This run uses the ASAP7 PDK with modified .lib files. The gates' delay, capacitance and power values were changed, so the results differ from those of the original ASAP7. The other PDK files (.lef, .gds, wire RC) are unchanged.

--- config.mk ---
export PLATFORM = asap7
export DESIGN_NAME = reg_readback_flat
export DESIGN_NICKNAME = d
export VERILOG_FILES = /design/src/rtl/reg_readback_pkg.sv /design/src/rtl/reg_readback_if.sv /design/src/rtl/reg_readback_uart_tx_frame.sv /design/src/rtl/reg_readback.sv /design/src/flat_wrapper.sv
export SDC_FILE = /design/constraint.sdc
export NUM_CORES = 1
export LEC_CHECK = 0
export ABC_AREA = 1
export BUFFER_PORTS_ARGS = -buffer_cell BUFx2_ASAP7_75t_R
export CAP_MARGIN = 5
export CORE_MARGIN = 1
export CORE_UTILIZATION = 54
export CORNER = WC
export CTS_BUF_LIST = BUFx8_ASAP7_75t_R BUFx16f_ASAP7_75t_R
export CTS_CLUSTER_SIZE = 25
export DETAILED_ROUTE_END_ITERATION = 7
export PLACE_DENSITY = 0.79
export SYNTH_ARGS = -nofsm -noshare
export SYNTH_HDL_FRONTEND = slang
export SYNTH_SLANG_ARGS = --single-unit
export WC_NLDM_LIB_FILES = /design/modified/asap7sc7p5t_AO_RVT_SS_nldm_211120.lib /design/modified/asap7sc7p5t_INVBUF_RVT_SS_nldm_220122.lib /design/modified/asap7sc7p5t_OA_RVT_SS_nldm_211120.lib /design/modified/asap7sc7p5t_SIMPLE_RVT_SS_nldm_211120.lib /design/modified/asap7sc7p5t_SEQ_RVT_SS_nldm_220123.lib
--- constraint.sdc ---
# times in ps, capacitances in fF
create_clock -name clk -period 468 [get_ports clk]
set_input_delay 140.4 -clock clk [delete_from_list [all_inputs] [get_ports clk]]
set_output_delay 140.4 -clock clk [all_outputs]
set_load 0.5 [all_outputs]
--- src/rtl/reg_readback_pkg.sv ---
// Shared types and constants for the register readback transmitter.
// Holds the serializer state encoding, frame geometry and the burst length decode.
package reg_readback_pkg;

  typedef enum logic [1:0] {
    IDLE  = 2'd0,
    START = 2'd1,
    DATA  = 2'd2,
    STOP  = 2'd3
  } tx_state_t;

  localparam int FRAME_BITS = 10;
  localparam int DATA_BITS  = FRAME_BITS - 2;
  localparam int REG_BYTES  = 16;

  // A zero count on the request means a full-bank readback.
  function automatic logic [4:0] decode_count(input logic [3:0] cnt);
    return (cnt == 4'd0) ? 5'(REG_BYTES) : {1'b0, cnt};
  endfunction

endpackage

--- src/rtl/reg_readback_if.sv ---
// Host-side request bus and serial status of the register readback transmitter.
// The host owns the register image and request fields; the transmitter owns the rest.
interface reg_readback_if;
  import reg_readback_pkg::*;

  logic [8*REG_BYTES-1:0] reg_data;
  logic [3:0]             rd_addr;
  logic [3:0]             rd_count;
  logic                   rd_valid;
  logic                   rd_ready;
  logic                   tx;
  logic                   busy;
  logic                   done;

  modport master (
    output reg_data, rd_addr, rd_count, rd_valid,
    input  rd_ready, tx, busy, done
  );

  modport slave (
    input  reg_data, rd_addr, rd_count, rd_valid,
    output rd_ready, tx, busy, done
  );

endinterface

--- src/rtl/reg_readback_uart_tx_frame.sv ---
// Single 8N1 frame serializer: load starts the start bit on the next edge, frame_done flags the last stop-bit cycle.
// A load presented with frame_done chains the next frame with no idle gap.
module uart_tx_frame
  import reg_readback_pkg::*;
#(
  parameter int CLKS_PER_BIT = 186
) (
  input  logic       clk,
  input  logic       reset,
  input  logic       load,
  input  logic [7:0] byte_dat,
  output logic       tx,
  output logic       frame_done
);

  localparam int CNT_W = $clog2(CLKS_PER_BIT);

  tx_state_t        state;
  logic [CNT_W-1:0] bit_cnt;
  logic [2:0]       bit_idx;
  logic [7:0]       shreg;
  logic             bit_end;

  assign bit_end    = (bit_cnt == CNT_W'(CLKS_PER_BIT - 1));
  assign frame_done = (state == STOP) && bit_end;

  always_ff @(posedge clk) begin
    if (reset) begin
      state   <= IDLE;
      tx      <= 1'b1;
      bit_cnt <= '0;
      bit_idx <= '0;
      shreg   <= '0;
    end else begin
      bit_cnt <= bit_end ? '0 : bit_cnt + 1'b1;
      case (state)
        IDLE: begin
          bit_cnt <= '0;
          if (load) begin
            state <= START;
            tx    <= 1'b0;
            shreg <= byte_dat;
          end
        end
        START: begin
          if (bit_end) begin
            state   <= DATA;
            tx      <= shreg[0];
            shreg   <= {1'b0, shreg[7:1]};
            bit_idx <= '0;
          end
        end
        DATA: begin
          if (bit_end) begin
            if (bit_idx == 3'(DATA_BITS - 1)) begin
              state <= STOP;
              tx    <= 1'b1;
            end else begin
              tx      <= shreg[0];
              shreg   <= {1'b0, shreg[7:1]};
              bit_idx <= bit_idx + 3'd1;
            end
          end
        end
        STOP: begin
          if (bit_end) begin
            // Chained load goes straight into the next start bit.
            if (load) begin
              state <= START;
              tx    <= 1'b0;
              shreg <= byte_dat;
            end else begin
              state <= IDLE;
            end
          end
        end
        default: state <= IDLE;
      endcase
    end
  end

endmodule

--- src/rtl/reg_readback.sv ---
// Register readback transmitter: snapshots 16 bytes on request and sends a wrapping run as back-to-back 8N1 frames.
// Start bit one cycle after acceptance; requests while busy are dropped. READBACK_CHECKSUM_EN appends an XOR frame.
module reg_readback
  import reg_readback_pkg::*;
#(
  parameter int CLKS_PER_BIT = 186
) (
  input  logic           clk,
  input  logic           reset,
  reg_readback_if.slave  bus
);

  logic [REG_BYTES-1:0][7:0] snap;
  logic [3:0]                ptr;
  logic [3:0]                next_ptr;
  logic [4:0]                rem;
  logic                      ready_r;
  logic                      busy_r;
  logic                      done_r;
  logic                      accept;
  logic                      load;
  logic                      finish;
  logic [7:0]                load_byte;
  logic                      frame_done;
  logic                      tx_line;

`ifdef READBACK_CHECKSUM_EN
  logic [7:0]                csum;
  logic                      csum_sent;
`endif

  assign accept   = bus.rd_valid && ready_r;
  assign next_ptr = ptr + 4'd1;

  always_comb begin
    load      = 1'b0;
    finish    = 1'b0;
    load_byte = snap[next_ptr];
    if (accept) begin
      // First byte comes straight from the live image; the snapshot lands on the same edge.
      load      = 1'b1;
      load_byte = bus.reg_data[{bus.rd_addr, 3'b000} +: 8];
    end else if (busy_r && frame_done) begin
      if (rem > 5'd1) begin
        load = 1'b1;
      end else begin
`ifdef READBACK_CHECKSUM_EN
        if (!csum_sent) begin
          load      = 1'b1;
          load_byte = csum;
        end else begin
          finish = 1'b1;
        end
`else
        finish = 1'b1;
`endif
      end
    end
  end

  always_ff @(posedge clk) begin
    if (accept) begin
      snap <= bus.reg_data;
    end
  end

  always_ff @(posedge clk) begin
    if (reset) begin
      ready_r <= 1'b0;
      busy_r  <= 1'b0;
      done_r  <= 1'b0;
      ptr     <= '0;
      rem     <= '0;
    end else begin
      done_r <= finish;
      if (accept) begin
        ptr     <= bus.rd_addr;
        rem     <= decode_count(bus.rd_count);
        busy_r  <= 1'b1;
        ready_r <= 1'b0;
      end else if (busy_r && frame_done && rem > 5'd1) begin
        ptr <= next_ptr;
        rem <= rem - 5'd1;
      end else if (finish) begin
        busy_r  <= 1'b0;
        ready_r <= 1'b1;
      end else if (!busy_r) begin
        ready_r <= 1'b1;
      end
    end
  end

`ifdef READBACK_CHECKSUM_EN
  always_ff @(posedge clk) begin
    if (reset) begin
      csum      <= '0;
      csum_sent <= 1'b0;
    end else if (accept) begin
      csum      <= load_byte;
      csum_sent <= 1'b0;
    end else if (busy_r && frame_done) begin
      if (rem > 5'd1) begin
        csum <= csum ^ load_byte;
      end else if (!csum_sent) begin
        csum_sent <= 1'b1;
      end
    end
  end
`endif

  uart_tx_frame #(
    .CLKS_PER_BIT (CLKS_PER_BIT)
  ) u_frame (
    .clk        (clk),
    .reset      (reset),
    .load       (load),
    .byte_dat   (load_byte),
    .tx         (tx_line),
    .frame_done (frame_done)
  );

  assign bus.tx       = tx_line;
  assign bus.rd_ready = ready_r;
  assign bus.busy     = busy_r;
  assign bus.done     = done_r;

endmodule

--- src/flat_wrapper.sv ---
// flat-port wrapper written by rule: the top's interface ports become plain ports
module reg_readback_flat import reg_readback_pkg::*;
#(
  parameter int CLKS_PER_BIT = 186
)
  (clk, reset, bus_reg_data, bus_rd_addr, bus_rd_count, bus_rd_valid, bus_rd_ready, bus_tx, bus_busy, bus_done);
  reg_readback_if bus_i ();
  input  logic clk;
  input  logic reset;
  input wire logic [$bits(bus_i.reg_data)-1:0] bus_reg_data;
  input wire logic [$bits(bus_i.rd_addr)-1:0] bus_rd_addr;
  input wire logic [$bits(bus_i.rd_count)-1:0] bus_rd_count;
  input wire logic [$bits(bus_i.rd_valid)-1:0] bus_rd_valid;
  output wire logic [$bits(bus_i.rd_ready)-1:0] bus_rd_ready;
  output wire logic [$bits(bus_i.tx)-1:0] bus_tx;
  output wire logic [$bits(bus_i.busy)-1:0] bus_busy;
  output wire logic [$bits(bus_i.done)-1:0] bus_done;
  assign bus_i.reg_data = bus_reg_data;
  assign bus_i.rd_addr = bus_rd_addr;
  assign bus_i.rd_count = bus_rd_count;
  assign bus_i.rd_valid = bus_rd_valid;
  assign bus_rd_ready = bus_i.rd_ready;
  assign bus_tx = bus_i.tx;
  assign bus_busy = bus_i.busy;
  assign bus_done = bus_i.done;
  reg_readback #(.CLKS_PER_BIT(CLKS_PER_BIT)) u_core (.clk(clk), .reset(reset), .bus(bus_i));
endmodule
--- asap7_excerpts/config.mk ---
# Some lines of asap7/config.mk
# The design's config.mk overrides what is set with ?=.
export DONT_USE_CELLS          = *x1p*_ASAP7* *xp*_ASAP7*
export DONT_USE_CELLS          += SDF* ICG*
export IO_PLACER_H             ?= M4
export IO_PLACER_V             ?= M5
export MIN_ROUTING_LAYER       ?= M2
export MIN_CLK_ROUTING_LAYER   ?= M4
export MAX_ROUTING_LAYER       ?= M7
--- asap7_excerpts/tech.lef ---
# Some lines of asap7/lef/asap7_tech_1x_201209.lef
LAYER M2
  TYPE ROUTING ;
  DIRECTION HORIZONTAL ;
  WIDTH 0.018 ;
  PITCH 0.045 0.036 ;
END M2
LAYER M3
  TYPE ROUTING ;
  DIRECTION VERTICAL ;
  PITCH 0.036 ;
  WIDTH 0.018 ;
END M3
LAYER M4
  TYPE ROUTING ;
  DIRECTION HORIZONTAL ;
  PITCH 0.048 ;
  WIDTH 0.024 ;
END M4
LAYER M5
  TYPE ROUTING ;
  DIRECTION VERTICAL ;
  PITCH 0.048 ;
  WIDTH 0.024 ;
END M5
LAYER M6
  TYPE ROUTING ;
  DIRECTION HORIZONTAL ;
  PITCH 0.064 ;
  WIDTH 0.032 ;
END M6
LAYER M7
  TYPE ROUTING ;
  DIRECTION VERTICAL ;
  PITCH 0.064 ;
  WIDTH 0.032 ;
  TYPE ROUTING ;
  DIRECTION VERTICAL ;
END M7
# Some lines of asap7/lef/asap7sc7p5t_28_R_1x_220121a.lef
SITE asap7sc7p5t
  CLASS CORE ;
  SIZE 0.054 BY 0.270 ;
END asap7sc7p5t
--- asap7_excerpts/setRC.tcl ---
# Some lines of asap7/setRC.tcl
# Resistance in kohm and capacitance in fF, per um of wire. Final timing uses extracted values instead.
set_layer_rc -layer M2 -resistance 4.62311E-02 -capacitance 1.84542E-01
set_layer_rc -layer M3 -resistance 3.63251E-02 -capacitance 1.53955E-01
set_layer_rc -layer M4 -resistance 2.03083E-02 -capacitance 1.89434E-01
set_layer_rc -layer M5 -resistance 1.93005E-02 -capacitance 1.71593E-01
set_layer_rc -layer M6 -resistance 1.18619E-02 -capacitance 1.76146E-01
set_layer_rc -layer M7 -resistance 1.25311E-02 -capacitance 1.47030E-01
set_wire_rc -signal -resistance 3.23151E-02 -capacitance 1.73323E-01
set_wire_rc -clock -resistance 5.13971E-02 -capacitance 1.44549E-01
--- asap7_excerpts/modified/cells.lib ---
/* modified .lib: these are not the original PDK's values */
/* An excerpt, not the whole library; the values are the modified ones that the flow read. It holds,
   for a selection of cell families, the type with the most instances after synthesis of run 1. It
   also covers part of the worst setup path after layout of run 1. Some of that path's arcs have
   their delay table, with only the index points near the path's slews and loads. Further tables are
   examples, with their first few index points only. Units and nominal conditions, the same in each
   file, are given once. Other cells, attributes and tables are omitted. */
/* /design/modified/asap7sc7p5t_AO_RVT_SS_nldm_211120.lib (modified) */
library (asap7sc7p5t_AO_RVT_SS_nldm_211120) {
  delay_model : table_lookup;
  capacitive_load_unit (1,ff);
  leakage_power_unit : "1pW";
  time_unit : "1ps";
  voltage_unit : "1V";
  nom_voltage : 0.63;
  lu_table_template (delay_template_7x7_x1) {
    variable_1 : input_net_transition;
    variable_2 : total_output_net_capacitance;
  }
  cell (AO21x1_ASAP7_75t_R) {
    area : 0.08748;
    leakage_power () {
      value : 765.874;
    }
    pin (Y) {
      direction : output;
      function : "(A1 * A2) + (B)";
      timing () {
        related_pin : "A1";
        timing_sense : positive_unate;
        timing_type : combinational;
        cell_rise (delay_template_7x7_x1) {
          index_1 ("5, 10, 20");
          index_2 ("0.72, 1.44");
          values ( \
            "27.2287, 33.0228", \
            "28.6221, 34.4197", \
            "31.3171, 37.0768" \
          );
        }
      }
    }
    pin (A1) {
      direction : input;
      capacitance : 0.463055;
    }
    pin (A2) {
      direction : input;
      capacitance : 0.475427;
    }
    pin (B) {
      direction : input;
      capacitance : 0.476227;
    }
  }
}
/* /design/modified/asap7sc7p5t_INVBUF_RVT_SS_nldm_220122.lib (modified) */
library (asap7sc7p5t_INVBUF_RVT_SS_nldm_211120) {
  lu_table_template (delay_template_7x7_x1) {
    variable_1 : input_net_transition;
    variable_2 : total_output_net_capacitance;
  }
  cell (BUFx12f_ASAP7_75t_R) {
    area : 0.26244;
    pin (Y) {
      direction : output;
      function : "A";
      timing () {
        related_pin : "A";
        timing_sense : positive_unate;
        timing_type : combinational;
        cell_rise (delay_template_7x7_x1) {
          index_1 ("40, 80, 160");
          index_2 ("11.52, 23.04, 46.08");
          values ( \
            "36.1613, 42.9395, 55.7988", \
            "45.2563, 52.2324, 65.1443", \
            "58.1746, 65.3625, 78.3198" \
          );
        }
      }
    }
    pin (A) {
      direction : input;
      capacitance : 3.00259;
    }
  }
  cell (BUFx2_ASAP7_75t_R) {
    area : 0.0729;
    leakage_power () {
      value : 1263.55;
    }
    pin (Y) {
      direction : output;
      function : "A";
    }
    pin (A) {
      direction : input;
      capacitance : 0.69897;
    }
  }
  cell (INVx1_ASAP7_75t_R) {
    area : 0.04374;
    leakage_power () {
      value : 608.156;
    }
    pin (Y) {
      direction : output;
      function : "!A";
      timing () {
        related_pin : "A";
        timing_sense : negative_unate;
        timing_type : combinational;
        cell_rise (delay_template_7x7_x1) {
          index_1 ("5, 10, 20");
          index_2 ("0.72, 1.44, 2.88");
          values ( \
            "10.5322, 15.5007, 25.3114", \
            "12.4078, 17.4106, 27.2326", \
            "16.1226, 21.2305, 31.0745" \
          );
        }
      }
    }
    pin (A) {
      direction : input;
      capacitance : 0.71767;
    }
  }
}
/* /design/modified/asap7sc7p5t_OA_RVT_SS_nldm_211120.lib (modified) */
library (asap7sc7p5t_OA_RVT_SS_nldm_211120) {
  lu_table_template (delay_template_7x7_x1) {
    variable_1 : input_net_transition;
    variable_2 : total_output_net_capacitance;
  }
  cell (OA21x2_ASAP7_75t_R) {
    area : 0.10206;
    leakage_power () {
      value : 1896.72;
    }
    pin (Y) {
      direction : output;
      function : "(A1 * B) + (A2 * B)";
      timing () {
        related_pin : "A1";
        timing_sense : positive_unate;
        timing_type : combinational;
        cell_rise (delay_template_7x7_x1) {
          index_1 ("5, 10, 20");
          index_2 ("1.44, 2.88");
          values ( \
            "41.3703, 49.3193", \
            "43.4679, 51.4279", \
            "48.1976, 56.1196" \
          );
        }
      }
    }
    pin (A1) {
      direction : input;
      capacitance : 0.564306;
    }
    pin (A2) {
      direction : input;
      capacitance : 0.597216;
    }
    pin (B) {
      direction : input;
      capacitance : 0.584769;
    }
  }
}
/* /design/modified/asap7sc7p5t_SIMPLE_RVT_SS_nldm_211120.lib (modified) */
library (asap7sc7p5t_SIMPLE_RVT_SS_nldm_211120) {
  lu_table_template (delay_template_7x7_x1) {
    variable_1 : input_net_transition;
    variable_2 : total_output_net_capacitance;
  }
  power_lut_template (power_template_7x7_x1) {
    variable_1 : input_transition_time;
    variable_2 : total_output_net_capacitance;
  }
  cell (AND3x1_ASAP7_75t_R) {
    area : 0.08748;
    leakage_power () {
      value : 1191.16;
    }
    pin (Y) {
      direction : output;
      function : "(A * B * C)";
      timing () {
        related_pin : "A";
        timing_sense : positive_unate;
        timing_type : combinational;
        cell_rise (delay_template_7x7_x1) {
          index_1 ("5, 10, 20");
          index_2 ("0.72, 1.44");
          values ( \
            "44.9846, 53.1679", \
            "46.6826, 54.8177", \
            "50.5749, 58.7339" \
          );
        }
      }
    }
    pin (A) {
      direction : input;
      capacitance : 0.510261;
    }
    pin (B) {
      direction : input;
      capacitance : 0.475354;
    }
    pin (C) {
      direction : input;
      capacitance : 0.474619;
    }
  }
  cell (NAND2x1_ASAP7_75t_R) {
    area : 0.08748;
    leakage_power () {
      value : 928.109;
    }
    pin (Y) {
      direction : output;
      function : "(!A) + (!B)";
      timing () {
        related_pin : "B";
        timing_sense : negative_unate;
        timing_type : combinational;
        cell_fall (delay_template_7x7_x1) {
          index_1 ("20, 40");
          index_2 ("0.72, 1.44");
          values ( \
            "11.1949, 14.2034", \
            "14.4502, 18.5815" \
          );
        }
      }
      internal_power () {
        related_pin : "B";
        rise_power (power_template_7x7_x1) {
          index_1 ("5, 10, 20");
          index_2 ("0.72, 1.44");
          values ( \
            "0.198188, 0.204387", \
            "0.190048, 0.19781", \
            "0.183727, 0.187914" \
          );
        }
      }
    }
    pin (A) {
      direction : input;
      capacitance : 0.897152;
    }
    pin (B) {
      direction : input;
      capacitance : 0.896711;
    }
  }
  cell (NAND2x2_ASAP7_75t_R) {
    area : 0.1458;
    pin (Y) {
      direction : output;
      function : "(!A) + (!B)";
      timing () {
        related_pin : "B";
        timing_sense : negative_unate;
        timing_type : combinational;
        cell_rise (delay_template_7x7_x1) {
          index_1 ("10, 20");
          index_2 ("5.76, 11.52, 23.04");
          values ( \
            "23.4246, 38.7127, 69.0389", \
            "26.3185, 41.6448, 71.9927" \
          );
        }
      }
    }
    pin (A) {
      direction : input;
      capacitance : 1.73748;
    }
    pin (B) {
      direction : input;
      capacitance : 1.85362;
    }
  }
  cell (NOR2x1_ASAP7_75t_R) {
    area : 0.08748;
    leakage_power () {
      value : 825.043;
    }
    pin (Y) {
      direction : output;
      function : "(!A * !B)";
      timing () {
        related_pin : "A";
        timing_sense : negative_unate;
        timing_type : combinational;
        cell_rise (delay_template_7x7_x1) {
          index_1 ("10, 20, 40");
          index_2 ("0.72, 1.44");
          values ( \
            "14.798, 19.2483", \
            "17.4821, 21.9657", \
            "21.1809, 26.5131" \
          );
        }
      }
      timing () {
        related_pin : "B";
        timing_sense : negative_unate;
        timing_type : combinational;
        cell_rise (delay_template_7x7_x1) {
          index_1 ("10, 20, 40, 80");
          index_2 ("1.44, 2.88");
          values ( \
            "17.3491, 26.1904", \
            "20.1847, 29.09", \
            "25.5188, 35.1123", \
            "32.103, 45.0889" \
          );
        }
      }
      internal_power () {
        related_pin : "B";
        rise_power (power_template_7x7_x1) {
          index_1 ("5, 10, 20");
          index_2 ("0.72, 1.44");
          values ( \
            "0.196969, 0.199836", \
            "0.191688, 0.195127", \
            "0.187428, 0.190225" \
          );
        }
      }
    }
    pin (A) {
      direction : input;
      capacitance : 0.855587;
    }
    pin (B) {
      direction : input;
      capacitance : 0.869645;
    }
  }
  cell (NOR2x2_ASAP7_75t_R) {
    area : 0.1458;
    pin (Y) {
      direction : output;
      function : "(!A * !B)";
      timing () {
        related_pin : "A";
        timing_sense : negative_unate;
        timing_type : combinational;
        cell_fall (delay_template_7x7_x1) {
          index_1 ("10, 20, 40, 80");
          index_2 ("1.44, 2.88");
          values ( \
            "12.9492, 16.4557", \
            "16.4724, 19.9748", \
            "22.3095, 26.8061", \
            "30.7261, 36.7563" \
          );
        }
      }
    }
    pin (A) {
      direction : input;
      capacitance : 1.64722;
    }
    pin (B) {
      direction : input;
      capacitance : 1.75377;
    }
  }
  cell (OR2x2_ASAP7_75t_R) {
    area : 0.08748;
    leakage_power () {
      value : 1162.41;
    }
    pin (Y) {
      direction : output;
      function : "(A) + (B)";
      timing () {
        related_pin : "A";
        timing_sense : positive_unate;
        timing_type : combinational;
        cell_rise (delay_template_7x7_x1) {
          index_1 ("5, 10, 20");
          index_2 ("1.44, 2.88, 5.76");
          values ( \
            "34.7212, 41.7838, 54.5665", \
            "37.2276, 44.2835, 57.1064", \
            "41.9767, 49.0144, 61.8066" \
          );
        }
      }
    }
    pin (A) {
      direction : input;
      capacitance : 0.468304;
    }
    pin (B) {
      direction : input;
      capacitance : 0.481953;
    }
  }
}
/* /design/modified/asap7sc7p5t_SEQ_RVT_SS_nldm_220123.lib (modified) */
library (asap7sc7p5t_SEQ_RVT_SS_nldm_220123) {
  lu_table_template (delay_template_7x7) {
    variable_1 : input_net_transition;
    variable_2 : total_output_net_capacitance;
  }
  power_lut_template (passive_power_template_7x1) {
    variable_1 : input_transition_time;
  }
  cell (DFFHQNx1_ASAP7_75t_R) {
    area : 0.2916;
    leakage_power () {
      value : 1920.43;
    }
    pin (QN) {
      direction : output;
      function : "IQN";
    }
    pin (CLK) {
      direction : input;
      capacitance : 0.544898;
      internal_power () {
        when : "(!D * !QN)";
        fall_power (passive_power_template_7x1) {
          index_1 ("5, 10, 20");
          values ( \
            "0.744648, 0.741178, 0.734418" \
          );
        }
      }
    }
    pin (D) {
      direction : input;
      capacitance : 0.640166;
    }
    ff (IQN,IQNN) {
      clocked_on : "CLK";
      next_state : "!D";
    }
  }
  cell (DFFHQNx3_ASAP7_75t_R) {
    area : 0.32076;
    pin (QN) {
      direction : output;
      function : "IQN";
      timing () {
        related_pin : "CLK";
        timing_sense : non_unate;
        timing_type : rising_edge;
        cell_fall (delay_template_7x7) {
          index_1 ("20, 40");
          index_2 ("5.76, 11.52");
          values ( \
            "141.112, 161.684", \
            "148.813, 169.38" \
          );
        }
      }
    }
    pin (CLK) {
      direction : input;
      capacitance : 0.545918;
    }
    pin (D) {
      direction : input;
      capacitance : 0.640549;
    }
    ff (IQN,IQNN) {
      clocked_on : "CLK";
      next_state : "!D";
    }
  }
}
# results with the modified .lib
The excerpt's cells in the synthesized netlist of run 1

Instances and area:

| cell                          | count | area (µm²) |
|---|---|---|
| NAND2x1                       | 330   | 28.868 |
| NOR2x1                        | 242   | 21.170 |
| INVx1                         | 209   | 9.142 |
| DFFHQNx1                      | 162   | 47.239 |
| AO21x1                        | 156   | 13.647 |
| BUFx2                         | 63    | 4.593 |
| OA21x2                        | 10    | 1.021 |
| NOR2x2                        | 9     | 1.312 |
| OR2x2                         | 8     | 0.700 |
| AND3x1                        | 7     | 0.612 |
| NAND2x2                       | 4     | 0.583 |
| types not in the excerpt (19) | 228   | 31.376 |
| total                         | 1,428 | 160.263 |

Slew, load and delay along the final worst setup path of run 1

Extracted parasitics: loads include the wires, and delays are computed at the effective capacitance, not at the whole load.

Path kind: reg-to-reg
Clock arrival at the launching flip-flop: 127.2 ps

Arc by arc:

| cell     | pins      | edges        | wire delay to the input (ps) | input transition (ps) | load (fF) | cell delay (ps) | output arrival (ps) |
|---|---|---|---|---|---|---|---|
| DFFHQNx3 | CLK to QN | rise to fall | 0.0                          | 21.9                  | 6.72      | 145.0           | 272.2 |
| BUFx6f   | A to Y    | fall to fall | 0.7                          | 76.2                  | 2.88      | 43.9            | 316.8 |
| NAND2x2  | B to Y    | fall to rise | 0.3                          | 14.8                  | 13.66     | 45.2            | 362.3 |
| BUFx12f  | A to Y    | rise to rise | 0.8                          | 91.6                  | 21.76     | 51.0            | 414.1 |
| NOR2x1   | B to Y    | rise to fall | 6.9                          | 43.2                  | 0.91      | 21.5            | 442.5 |
| NOR2x1   | B to Y    | fall to rise | 0.1                          | 24.6                  | 2.50      | 27.8            | 470.4 |
| NAND3x1  | C to Y    | rise to fall | 0.7                          | 43.1                  | 1.35      | 19.2            | 490.3 |
| NAND3x1  | A to Y    | fall to rise | 0.1                          | 18.5                  | 1.04      | 17.2            | 507.7 |
| NAND2x1  | B to Y    | rise to fall | 0.1                          | 28.4                  | 0.94      | 13.6            | 521.3 |
| NOR2x1   | A to Y    | fall to rise | 0.1                          | 18.0                  | 1.42      | 21.2            | 542.6 |
| NOR2x1   | A to Y    | rise to fall | 0.2                          | 28.6                  | 0.94      | 20.3            | 563.1 |
| NOR2x1   | B to Y    | fall to rise | 0.1                          | 19.5                  | 1.75      | 21.9            | 585.1 |
| NOR2x2   | A to Y    | rise to fall | 0.2                          | 31.3                  | 0.78      | 17.9            | 603.1 |

Arrival time: 603.2 ps
Data required time: 585.7 ps
Path slack: -17.5 ps

# results with the modified .lib
==> results by group, run 1 <==
Outcome
  – Outcome: finished, violations left
  – Failing checks: setup timing

Final layout
  – Layout cell share with drive strength beyond 1: 19.4%
  – Syn-to-layout area delta: 15.8%
  – Number of diodes: 0
  – Sequential Area: 47.3 µm²
  – Nets: 1,741
  – # fillers: 1,526
  – Multi-input gate area: 97.8 µm²
  – Post-route cell area: 186 µm²

Drt
  – Post-route DRC: 0
  – Vias: 12,000
  – M4 Wirelength: 493 µm
  – Routed wire per std cell: 2.12 µm
  – Initial DRT Pass Iterations: 6
  – Drt via density: 6.87
  – WL M3: 1710 µm
  – Drt total wl: 3690 µm
  – Highest routed metal layer: M5
  – M2 WL: 1370 µm
  – DR iter-0 viols: 190
  – Routed Antenna Nets: 0

Power
  – Leak Pwr: 1330 nW
  – Worst vdd ir: 4.66 mV
  – Power Density: 8270 nW/µm²

Synth
  – Cell taking the most area after synthesis: DFFHQNx1
  – Synth Register Bits: 162
  – Async S/R FF share, synth: 0%
  – Post-Syn Nets: 1,567
  – Cells after Synth: 1,428
  – Synth cell types: 30
  – Post-synth top area share: 29.5%
  – Seq/Total Area, Yosys: 29.5%
  – Syn_area_per_cell: 0.112 µm²
  – Primary FF master, synth: DFFHQNx1
  – Largest cells by area after synthesis: DFFHQNx1 (29%), NAND2x1 (18%), NOR2x1 (13%)
  – Post-synthesis cell area: 160 µm²
  – Synth warn: 1

Timing
  – RSZ-0062 raised after global routing: yes
  – Fin worst setup slack: -17.5 ps
  – Total negative slack: -84.2 ps
  – Pins Over Slew Limit: 0
  – Max frequency: 2060 MHz
  – Tmin final: 485 ps
  – Hold Fails Final Rpt: 0
  – Final setup fails: 7
  – Slew @ Worst Pin: 159 ps
  – Slew HR: 50.2%
  – Period utilization: 104%
  – Clock skew: 11.0 ps

Clocking
  – Root buf cell: BUFx8
  – H-tree levels: 4
  – CTS Buf Count: 17
  – Reg clk slew, reported paths: 23 ps
  – Clock Sinks: 162
  – Cts hold-fix bufs: 0
  – CTS tree: done
  – Clock Path Buffers: 2
  – Worst-Skew Late Latency: 130 ps

Global routing
  – GRT Total Usage: 12.2%
  – Largest net degree at the start of global routing: 65
  – First-pass GRT wire length: 5610 µm
  – Vias in the first global route: 11,000
  – Grt ovf: 0

Floorplan
  – CORE AREA: 292 µm²
  – Die area: 370 µm²
  – Die height: 19.2 µm
  – Ports: 143
  – Initial Util: 54.9%
  – # rows: 63
  – Chip width: 19.2 µm

Placed design
  – Placed Area: 176 µm²
  – Port-buffer cells: 142
  – Final GP Congestion: 0.602
  – Hpwl dp: 2820 µm

Critical path
  – CP Launch Type: flip-flop
  – Crit. End Element: flip-flop
  – Worst EP required: 586 ps
  – RR Startpoint: u_core.ptr[0]$_SDFFE_PP0P_
  – Class of the most critical setup path: flip-flop to flip-flop
  – Worst R2R Setup Slack: -17 ps
  – Critical path peak fanout: 20
  – Critical path arrival: 603 ps
  – R2R depth: 12
  – Reg2reg end: u_core.u_frame.shreg[4]$_SDFFE_PP0P_

Hold path
  – Worst hold path startpoint: bus_reg_data[116]
  – Worst Hold End: u_core.snap[116]$_DFFE_PP_
  – Hold crit path type: input port to flip-flop
  – Min-Delay Path Depth: 2

Job
  – Max cap viols: 0
[critical path: stages, from the launching register on]
cell and delay, ps:
DFFHQNx3 145, BUFx6f 44, NAND2x2 45, BUFx12f 51, NOR2x1 21, NOR2x1 28
NAND3x1 19, NAND3x1 17, NAND2x1 14, NOR2x1 21, NOR2x1 20, NOR2x1 22
NOR2x2 18
[synth_stat cells (all sizes together), types with 3 or more instances]
library cell,n
AOI21,68
OA21,10
NAND2,334
NAND3,104
NOR3,14
OR3,3
AO21,156
OAI21,7
NOR2,251
BUF,73
DFFHQN,162
AOI22,3
INV,220
AND3,7
OR2,8
[kinds of logic (layout without fill, tap and decap cells)]
group	Yosys count	after routing	share of synthesized area [%]
buf+inv	293	480	9.68
compound gates	248	248	15.2
simple gates	725	725	45.6
flops	162	162	29.5
[through the flow]
stage	util, %	power, mW	hold WS, ps	std cells	setup WS (ps)
finish	63.5	1.54	46.8	1741	-17.5
detailed placement	60.4	1.07	94.3	1695	-17.0
floorplan	-	1.00	87.7	1428	12.2
CTS	63.4	1.53	40.5	1739	-7.06
global route	63.5	1.57	42.5	1741	-25.8
global placement	60.4	1.07	90.3	1695	-21.7
[worst max-delay path by stage]
stage	startpoint	end	slack, ps	cells past startpoint
global placement	u_core.ptr[1]$_SDFFE_PP0P_	u_core.u_frame.shreg[2]$_SDFFE_PP0P_	-22	12
floorplan	u_core.ptr[2]$_SDFFE_PP0P_	u_core.u_frame.shreg[0]$_SDFFE_PP0P_	12	10
CTS	u_core.ptr[0]$_SDFFE_PP0P_	u_core.u_frame.shreg[3]$_SDFFE_PP0P_	-7	12
global route	u_core.ptr[0]$_SDFFE_PP0P_	u_core.u_frame.shreg[2]$_SDFFE_PP0P_	-26	11
detailed placement	u_core.ptr[1]$_SDFFE_PP0P_	u_core.u_frame.shreg[2]$_SDFFE_PP0P_	-17	12
finish	u_core.ptr[0]$_SDFFE_PP0P_	u_core.u_frame.shreg[4]$_SDFFE_PP0P_	-17	12
[power breakdown]
group          total (mW)  internal (mW)  switching, mW
clock network       0.466          0.284          0.183
logic               0.362          0.179          0.183
registers           0.706          0.672         0.0339
[sequential cells by signal, indices dropped and copies added (netlist names)]
register	cells
u_core.bus.busy	1
u_core.bus.rd_ready	1
u_core.ptr	4
u_core.bus.done	1
u_core.u_frame.state	2
u_core.u_frame.bit_cnt	8
u_core.snap	128
u_core.u_frame.bit_idx	3
u_core.u_frame.shreg	8
u_core.u_frame.tx	1
u_core.rem	5
[layout by cell type (no fill, tap or decap), types with 3 or more instances in the layout]
cell	count
NAND3x1	103
OA21x2	10
BUFx3	14
AND3x1	7
OR3x1	3
AO21x1	156
INVx4	6
OR2x2	8
BUFx10	3
BUFx5	5
BUFx2	175
AOI22x1	3
INVx5	5
OAI21x1	7
NOR3x1	13
NOR2x2	10
BUFx16f	16
NOR2x1	241
NAND2x2	8
AOI21x1	68
NAND2x1	326
INVx1	209
DFFHQNx1	160
INVx2	10
BUFx6f	26
[per-layer routing]
metal | global-route usage, % | up-vias
M7 | 0 | -
M6 | 0 | 0
M4 | 3.50 | 101
M3 | 23.6 | 810
M2 | 29.5 | 6304
M1 | - | 4737
M5 | 2.78 | 0
[final cells by class]
type / count / share of cell area, %
repair buffers: 228 / 10.7
well taps: 126 / 1.98
inverters: 220 / 5.37
multi-input cells: 973 / 52.7
flip-flops and latches: 162 / 25.5
clock inverters: 15 / 0.935
clock buffers: 17 / 2.86
[repair_timing]
action                                  in CTS  in global routing
gates cloned                                 2                  0
pin swaps                                    6                  4
setup buffers                               10                  2
resized for setup                           31                  4
endpoints found under the setup margin       8                  9
Power figures use the tool's default switching activity.
==> run 2, diff against run 1 <==
--- a/config.mk
+++ b/config.mk
@@ -15,6 +15,7 @@
 export CTS_CLUSTER_SIZE = 25
 export DETAILED_ROUTE_END_ITERATION = 7
 export PLACE_DENSITY = 0.79
+export SETUP_SLACK_MARGIN = 40.0
 export SYNTH_ARGS = -nofsm -noshare
 export SYNTH_HDL_FRONTEND = slang
 export SYNTH_SLANG_ARGS = --single-unit
# results with the modified .lib
==> results by group, run 2 (synthesis gave the netlist of run 1 again) <==
Timing
  – Fin worst setup slack: -11.4 ps
  – Pins Over Slew Limit: 0
  – Slew HR: 44.4%
  – RSZ-0062 raised after global routing: yes
  – Max frequency: 2090 MHz
  – Final hold slack: 45.9 ps
  – Final setup fails: 4
  – Hold Fails Final Rpt: 0
  – Slew @ Worst Pin: 178 ps
  – Clock skew: 10.1 ps
  – Period utilization: 102%
  – Tmin final: 479 ps

Drt
  – Routed wire per std cell: 2.13 µm
  – Drt total wl: 3760 µm
  – Post-route DRC: 0
  – Drt via density: 6.88
  – Routed Antenna Nets: 0
  – DR iter-0 viols: 237
  – Initial DRT Pass Iterations: 6
  – Vias: 12,100

Final layout
  – Syn-to-layout area delta: 18.1%
  – Nets: 1,760
  – Number of diodes: 0
  – Commonest cells after routing, fill and taps aside: NAND2x1 (323), NOR2x1 (235), INVx1 (206)
  – Largest register FFs: 128
  – Final core area utilization: 64.8%
  – Regs by FF count: u_core.snap (128), u_core.u_frame.bit_cnt (8), u_core.u_frame.shreg (8)
  – Largest Register: u_core.snap
  – Commonest non-fill, non-tap cell in the layout: NAND2x1
  – Layout cell share with drive strength beyond 1: 21.5%
  – Post-route cell area: 189 µm²

Global routing
  – Grt ovf: 0
  – Vias in the first global route: 11,200
  – GRT Total Usage: 12.4%
  – First-pass GRT wire length: 5700 µm
  – Largest net degree at the start of global routing: 77

Placed design
  – Placed Area: 176 µm²
  – Hpwl dp: 2840 µm
  – Post-place setup slack: -19.5 ps
  – Port-buffer cells: 142
  – Final GP Congestion: 0.602

Floorplan
  – CORE AREA: 292 µm²
  – Chip width: 19.2 µm
  – Die area: 370 µm²
  – Die height: 19.2 µm
  – # rows: 63
  – Initial Util: 54.9%
  – Ports: 143

Power
  – Design Power: 1.55 mW
  – Leak Pwr: 1380 nW
  – Worst vdd ir: 4.63 mV
  – Power Density: 8180 nW/µm²

Clocking
  – H-tree levels: 4
  – Worst-Skew Late Latency: 130 ps
  – CTS Buf Count: 17
  – Clock Sinks: 162
  – Reg clk slew, reported paths: 25 ps
  – CTS tree: done
  – Root buf cell: BUFx8
  – Clock Path Buffers: 2
  – Cts hold-fix bufs: 0

Critical path
  – Critical path arrival: 597 ps
  – CP Launch Type: flip-flop
  – Worst EP required: 586 ps
  – Critical-path top delay cell: DFFHQNx3
  – CP Cell Sequence: BUFx6f > NAND2x2 > BUFx6f > NOR2x1 > AO21x1 > NOR3x1 > NOR2x1 > NOR2x1 > NOR2x1 > NOR2x1 > NOR2x2
  – Most frequent CP cell: NOR2x1
  – Class of the most critical setup path: flip-flop to flip-flop
  – Slowest stage delay, CP: 136 ps
  – Critical path peak fanout: 5
  – Crit. End Element: flip-flop

Job
  – Max cap viols: 0

Outcome
  – Failing checks: setup timing
  – Outcome: finished, violations left

Hold path
  – Hold crit path type: input port to flip-flop
-- run 2: cell count changes in the layout (fill, tap and decap cells not counted), moves of 3 or more --
cell     delta
BUFx3      +15
NAND3x2     +7
NAND3x1     -6
NOR2x1      -6
NOR2x2      +6
BUFx2       +5
BUFx5       -5
INVx1       -3
NAND2x1     -3
NAND2x2     +3
-- run 2: final cells by class --
class / instances / area, µm²
Clock buffer: 17 / 5.31
Clock inverter: 15 / 1.94
Fill cell: 1476 / 103
Inverter: 220 / 10.0
Multi-Input combinational cell: 974 / 99.4
Sequential cell: 162 / 47.3
Tap cell: 126 / 3.67
Timing Repair Buffer: 246 / 21.5
-- run 2: path summary, 6_finish.rpt --
check                           slack, ps                                   start                                endpoint  cells past startpoint
worst max-delay path                  -11              u_core.ptr[0]$_SDFFE_PP0P_    u_core.u_frame.shreg[1]$_SDFFE_PP0P_                     11
worst min-delay path                   46                         bus_reg_data[0]                u_core.snap[0]$_DFFE_PP_                      2
worst max register to register        -11              u_core.ptr[0]$_SDFFE_PP0P_    u_core.u_frame.shreg[1]$_SDFFE_PP0P_                     11
worst min register to register         93  u_core.u_frame.bit_idx[2]$_SDFFE_PP0P_  u_core.u_frame.bit_idx[2]$_SDFFE_PP0P_                      1
-- run 2: layer usage --
metal | part of all wire (%) | vias up | track usage, % | wire length [µm]
M1 | - | 4770 | - | -
M2 | 37 | 6409 | 29.6 | 1400
M3 | 47 | 817 | 24.4 | 1760
M4 | 13 | 110 | 3.40 | 477
M5 | 3.1 | 0 | 2.85 | 115
M6 | 0 | 0 | 0 | 0
M7 | 0 | - | 0 | 0
-- run 2: power breakdown --
part / leakage, nW / switching [mW] / total, mW / internal (mW)
registers: 292 / 0.0349 / 0.708 / 0.672
clock network: 96.0 / 0.182 / 0.466 / 0.284
logic: 989 / 0.189 / 0.373 / 0.184
-- run 2: what timing repair did --
action	CTS	global route
setup endpoints to repair	23	27
gates resized for setup	52	10
setup buffers	22	12
pin swaps	41	13
gates cloned	1	0
-- run 2: metrics by stage --
| step | TNS [ps] | cells |
|---|---|---|
| after floorplan | 0 | 1428 |
| after global placement | -62.2 | 1693 |
| after detailed placement | -69.8 | 1693 |
| after CTS | -2.67 | 1748 |
| after global routing | -73.6 | 1760 |
| final | -20.0 | 1760 |
-- run 2: worst max-delay path: cells and delay by family (launching register included) --
family,cells,cell delay [ps]
AOI/OAI and AO/OA,1,44
DFF,1,136
and+or+nand+nor,8,198
buffers and inverters,2,87
==> run 3, diff against run 2 <==
--- a/config.mk
+++ b/config.mk
@@ -18,5 +18,7 @@
 export SETUP_SLACK_MARGIN = 40.0
 export SYNTH_ARGS = -nofsm -noshare
 export SYNTH_HDL_FRONTEND = slang
+export SYNTH_HIERARCHICAL = 1
+export SYNTH_MINIMUM_KEEP_SIZE = 0
 export SYNTH_SLANG_ARGS = --single-unit
 export WC_NLDM_LIB_FILES = /design/modified/asap7sc7p5t_AO_RVT_SS_nldm_211120.lib /design/modified/asap7sc7p5t_INVBUF_RVT_SS_nldm_220122.lib /design/modified/asap7sc7p5t_OA_RVT_SS_nldm_211120.lib /design/modified/asap7sc7p5t_SIMPLE_RVT_SS_nldm_211120.lib /design/modified/asap7sc7p5t_SEQ_RVT_SS_nldm_220123.lib
# results with the modified .lib
==> results by group, run 3 <==
Synth
  – Compound-Gate Fraction of Synth Area: 11.1%
  – Largest family of logic cells by synthesized area: simple AND/OR/NAND/NOR gates
  – Primary FF master, synth: DFFHQNx1
  – Cells after Synth: 1,479
  – Syn_area_per_cell: 0.114 µm²
  – Synth warn: 34
  – Simple-gate share of the synthesized area: 50.5%
  – Post-synth top area share: 27.9%
  – Largest cells by area after synthesis: DFFHQNx1 (28%), NAND2x1 (20%), NAND3x1 (16%)
  – Post-synthesis xor/xnor area fraction: 0.379%
  – Adder-cell share of the synthesized area: 0%
  – Post-synthesis cell area: 169 µm²
  – Post-Syn Nets: 1,618
  – Synth Register Bits: 162
  – Async S/R FF share, synth: 0%
  – Cell taking the most area after synthesis: DFFHQNx1
  – Most frequent cells after synthesis: NAND2x1 (383), INVx1 (225), NOR2x1 (209)
  – Synth cell types: 31
  – Most common cell in the synthesized netlist: NAND2x1
  – Seq/Total Area, Yosys: 27.9%

Timing
  – Tmin final: 520 ps
  – Hold Fails Final Rpt: 0
  – Slew @ Worst Pin: 175 ps
  – Final hold slack: 43.8 ps
  – Clock skew: 11.9 ps
  – Pins Over Slew Limit: 0
  – Max frequency: 1920 MHz
  – Period utilization: 111%
  – RSZ-0062 raised after global routing: yes
  – Total negative slack: -652 ps
  – Final setup fails: 19
  – Fin worst setup slack: -51.7 ps
  – Slew HR: 45.2%

Critical path
  – Most frequent CP cell: NAND2x1
  – CP top delay family: simple AND/OR/NAND/NOR gates
  – Critical path arrival: 624 ps
  – Critical-path top delay cell: DFFHQNx1
  – Crit. End Element: flip-flop
  – CP Launch Type: flip-flop
  – Critical path peak fanout: 3
  – Worst EP required: 572 ps
  – Slowest stage delay, CP: 94 ps
  – CP Cell Sequence: INVx1 > NAND2x1 > NOR2x1 > NAND2x2 > INVx2 > AND3x4 > NAND2x2 > NOR2x2 > NOR2x2 > INVx2 > BUFx3 > NOR2x1 > AOI21x1 > NAND2x1 > NAND2x1 > AOI21x1
  – Worst path bufs/invs: 4
  – Class of the most critical setup path: flip-flop to flip-flop

Final layout
  – Final core area utilization: 63.3%
  – Commonest cells after routing, fill and taps aside: NAND2x1 (381), INVx1 (219), NOR2x1 (207)
  – Number of diodes: 0
  – Nets: 1,801
  – Commonest non-fill, non-tap cell in the layout: NAND2x1
  – Post-route cell area: 196 µm²
  – Layout cell share with drive strength beyond 1: 19.6%
  – Syn-to-layout area delta: 16.0%
  – Largest Register: u_core/snap
  – Largest register FFs: 128
  – Regs by FF count: u_core/snap (128), u_core/u_frame/bit_cnt (8), u_core/u_frame/shreg (8)
  – # fillers: 1,566

Outcome
  – Failing checks: setup timing
  – Outcome: finished, violations left

Drt
  – Initial DRT Pass Iterations: 4
  – M2 WL: 1430 µm
  – DR iter-0 viols: 216
  – Vias: 12,200
  – WL M3: 1750 µm
  – Drt via density: 6.76
  – Highest routed metal layer: M5
  – Routed wire per std cell: 2.03 µm
  – Routed Antenna Nets: 0
  – Drt total wl: 3670 µm
  – Post-route DRC: 0
  – M4 Wirelength: 362 µm

Placed design
  – Port-buffer cells: 142
  – Final GP Congestion: 0.582
  – Hpwl dp: 2810 µm
  – Placed Area: 186 µm²

Global routing
  – GRT Total Usage: 11.6%
  – Largest net degree at the start of global routing: 57
  – Grt ovf: 0
  – First-pass GRT wire length: 5700 µm
  – Vias in the first global route: 11,500

Hold path
  – Hold crit path type: input port to flip-flop

Power
  – Power Density: 8640 nW/µm²
  – Leak Pwr: 1380 nW
  – Worst vdd ir: 4.93 mV
  – Design Power: 1.70 mW

Job
  – Max cap viols: 0

Clocking
  – Clock Path Buffers: 2
  – Root buf cell: BUFx8
  – Reg clk slew, reported paths: 26 ps
  – Cts hold-fix bufs: 0
  – Clock Sinks: 162
  – Worst-Skew Late Latency: 132 ps
  – H-tree levels: 4
  – CTS tree: done
  – CTS Buf Count: 17

Floorplan
  – Die height: 19.7 µm
  – Chip width: 19.7 µm
  – Initial Util: 54.6%
  – Die area: 388 µm²
  – Ports: 143
  – CORE AREA: 310 µm²
  – # rows: 65
run 3: metal layers:
layer / up-vias / global-route usage (%)
M1: 4891 / -
M2: 6463 / 27.7
M3: 733 / 22.9
M4: 115 / 2.72
M5: 0 / 3.29
M6: 0 / 0
M7: - / 0
run 3: cell type report:
type                       count  area [µm²]  share of cell area (%)
sequential                   162        47.3                    24.1
tap                          130        3.79                    1.93
multi-input combinational   1001         105                    53.6
clock buffer                  17        5.31                    2.70
inverter                     236        10.8                    5.50
clock inverter                15        2.74                    1.40
timing repair buffer         244        21.2                    10.8
run 3: power breakdown:
group	internal [mW]	switching, mW
clock	0.292	0.197
sequential	0.693	0.0362
combinational	0.221	0.255
run 3: what timing repair did:
item / 4_1_cts / 5_1_grt
resized for setup: 12 / 6
pin swaps: 13 / 3
setup buffers: 10 / 6
gates cloned: 1 / 0
setup endpoints to repair: 21 / 24
run 3: worst register-to-register path, stage delays in order (launching register included):
cell      delay (ps)
DFFHQNx1          94
INVx1             29
NAND2x1           26
NOR2x1            26
NAND2x2           20
INVx2             17
AND3x4            57
NAND2x2           20
NOR2x2            21
NOR2x2            21
INVx2             21
BUFx3             32
NOR2x1            18
AOI21x1           25
NAND2x1           28
NAND2x1           17
AOI21x1           21
run 3: cells by family (layout without fill, tap and decap cells):
logic type,Yosys count,count (layout)
AO/OA/AOI/OAI,192,192
XOR/XNOR,4,4
buffers and inverters,316,512
flip-flops,162,162
AND/OR/NAND/NOR,805,805
run 3: metrics by stage:
stage	cells	worst slack (ps)
6_report	1805	-51.7
5_1_grt	1805	-68.0
4_1_cts	1799	-36.3
3_5_place_dp	1756	-48.7
3_3_place_gp	1756	-39.3
2_1_floorplan	1479	-70.8
run 3: worst paths after layout:
kind	depth (start not counted)	startpoint	end	slack, ps
max	16	u_core/u_frame/bit_cnt[5]$_SDFF_PP0_	u_core/u_frame/state[0]$_SDFFE_PP0P_	-52
min reg2reg	3	u_core/u_frame/shreg[6]$_SDFFE_PP0P_	u_core/u_frame/shreg[6]$_SDFFE_PP0P_	109
min	2	bus_reg_data[15]	u_core/snap[15]$_DFFE_PP_	44
max reg2reg	16	u_core/u_frame/bit_cnt[5]$_SDFF_PP0_	u_core/u_frame/state[0]$_SDFFE_PP0P_	-52
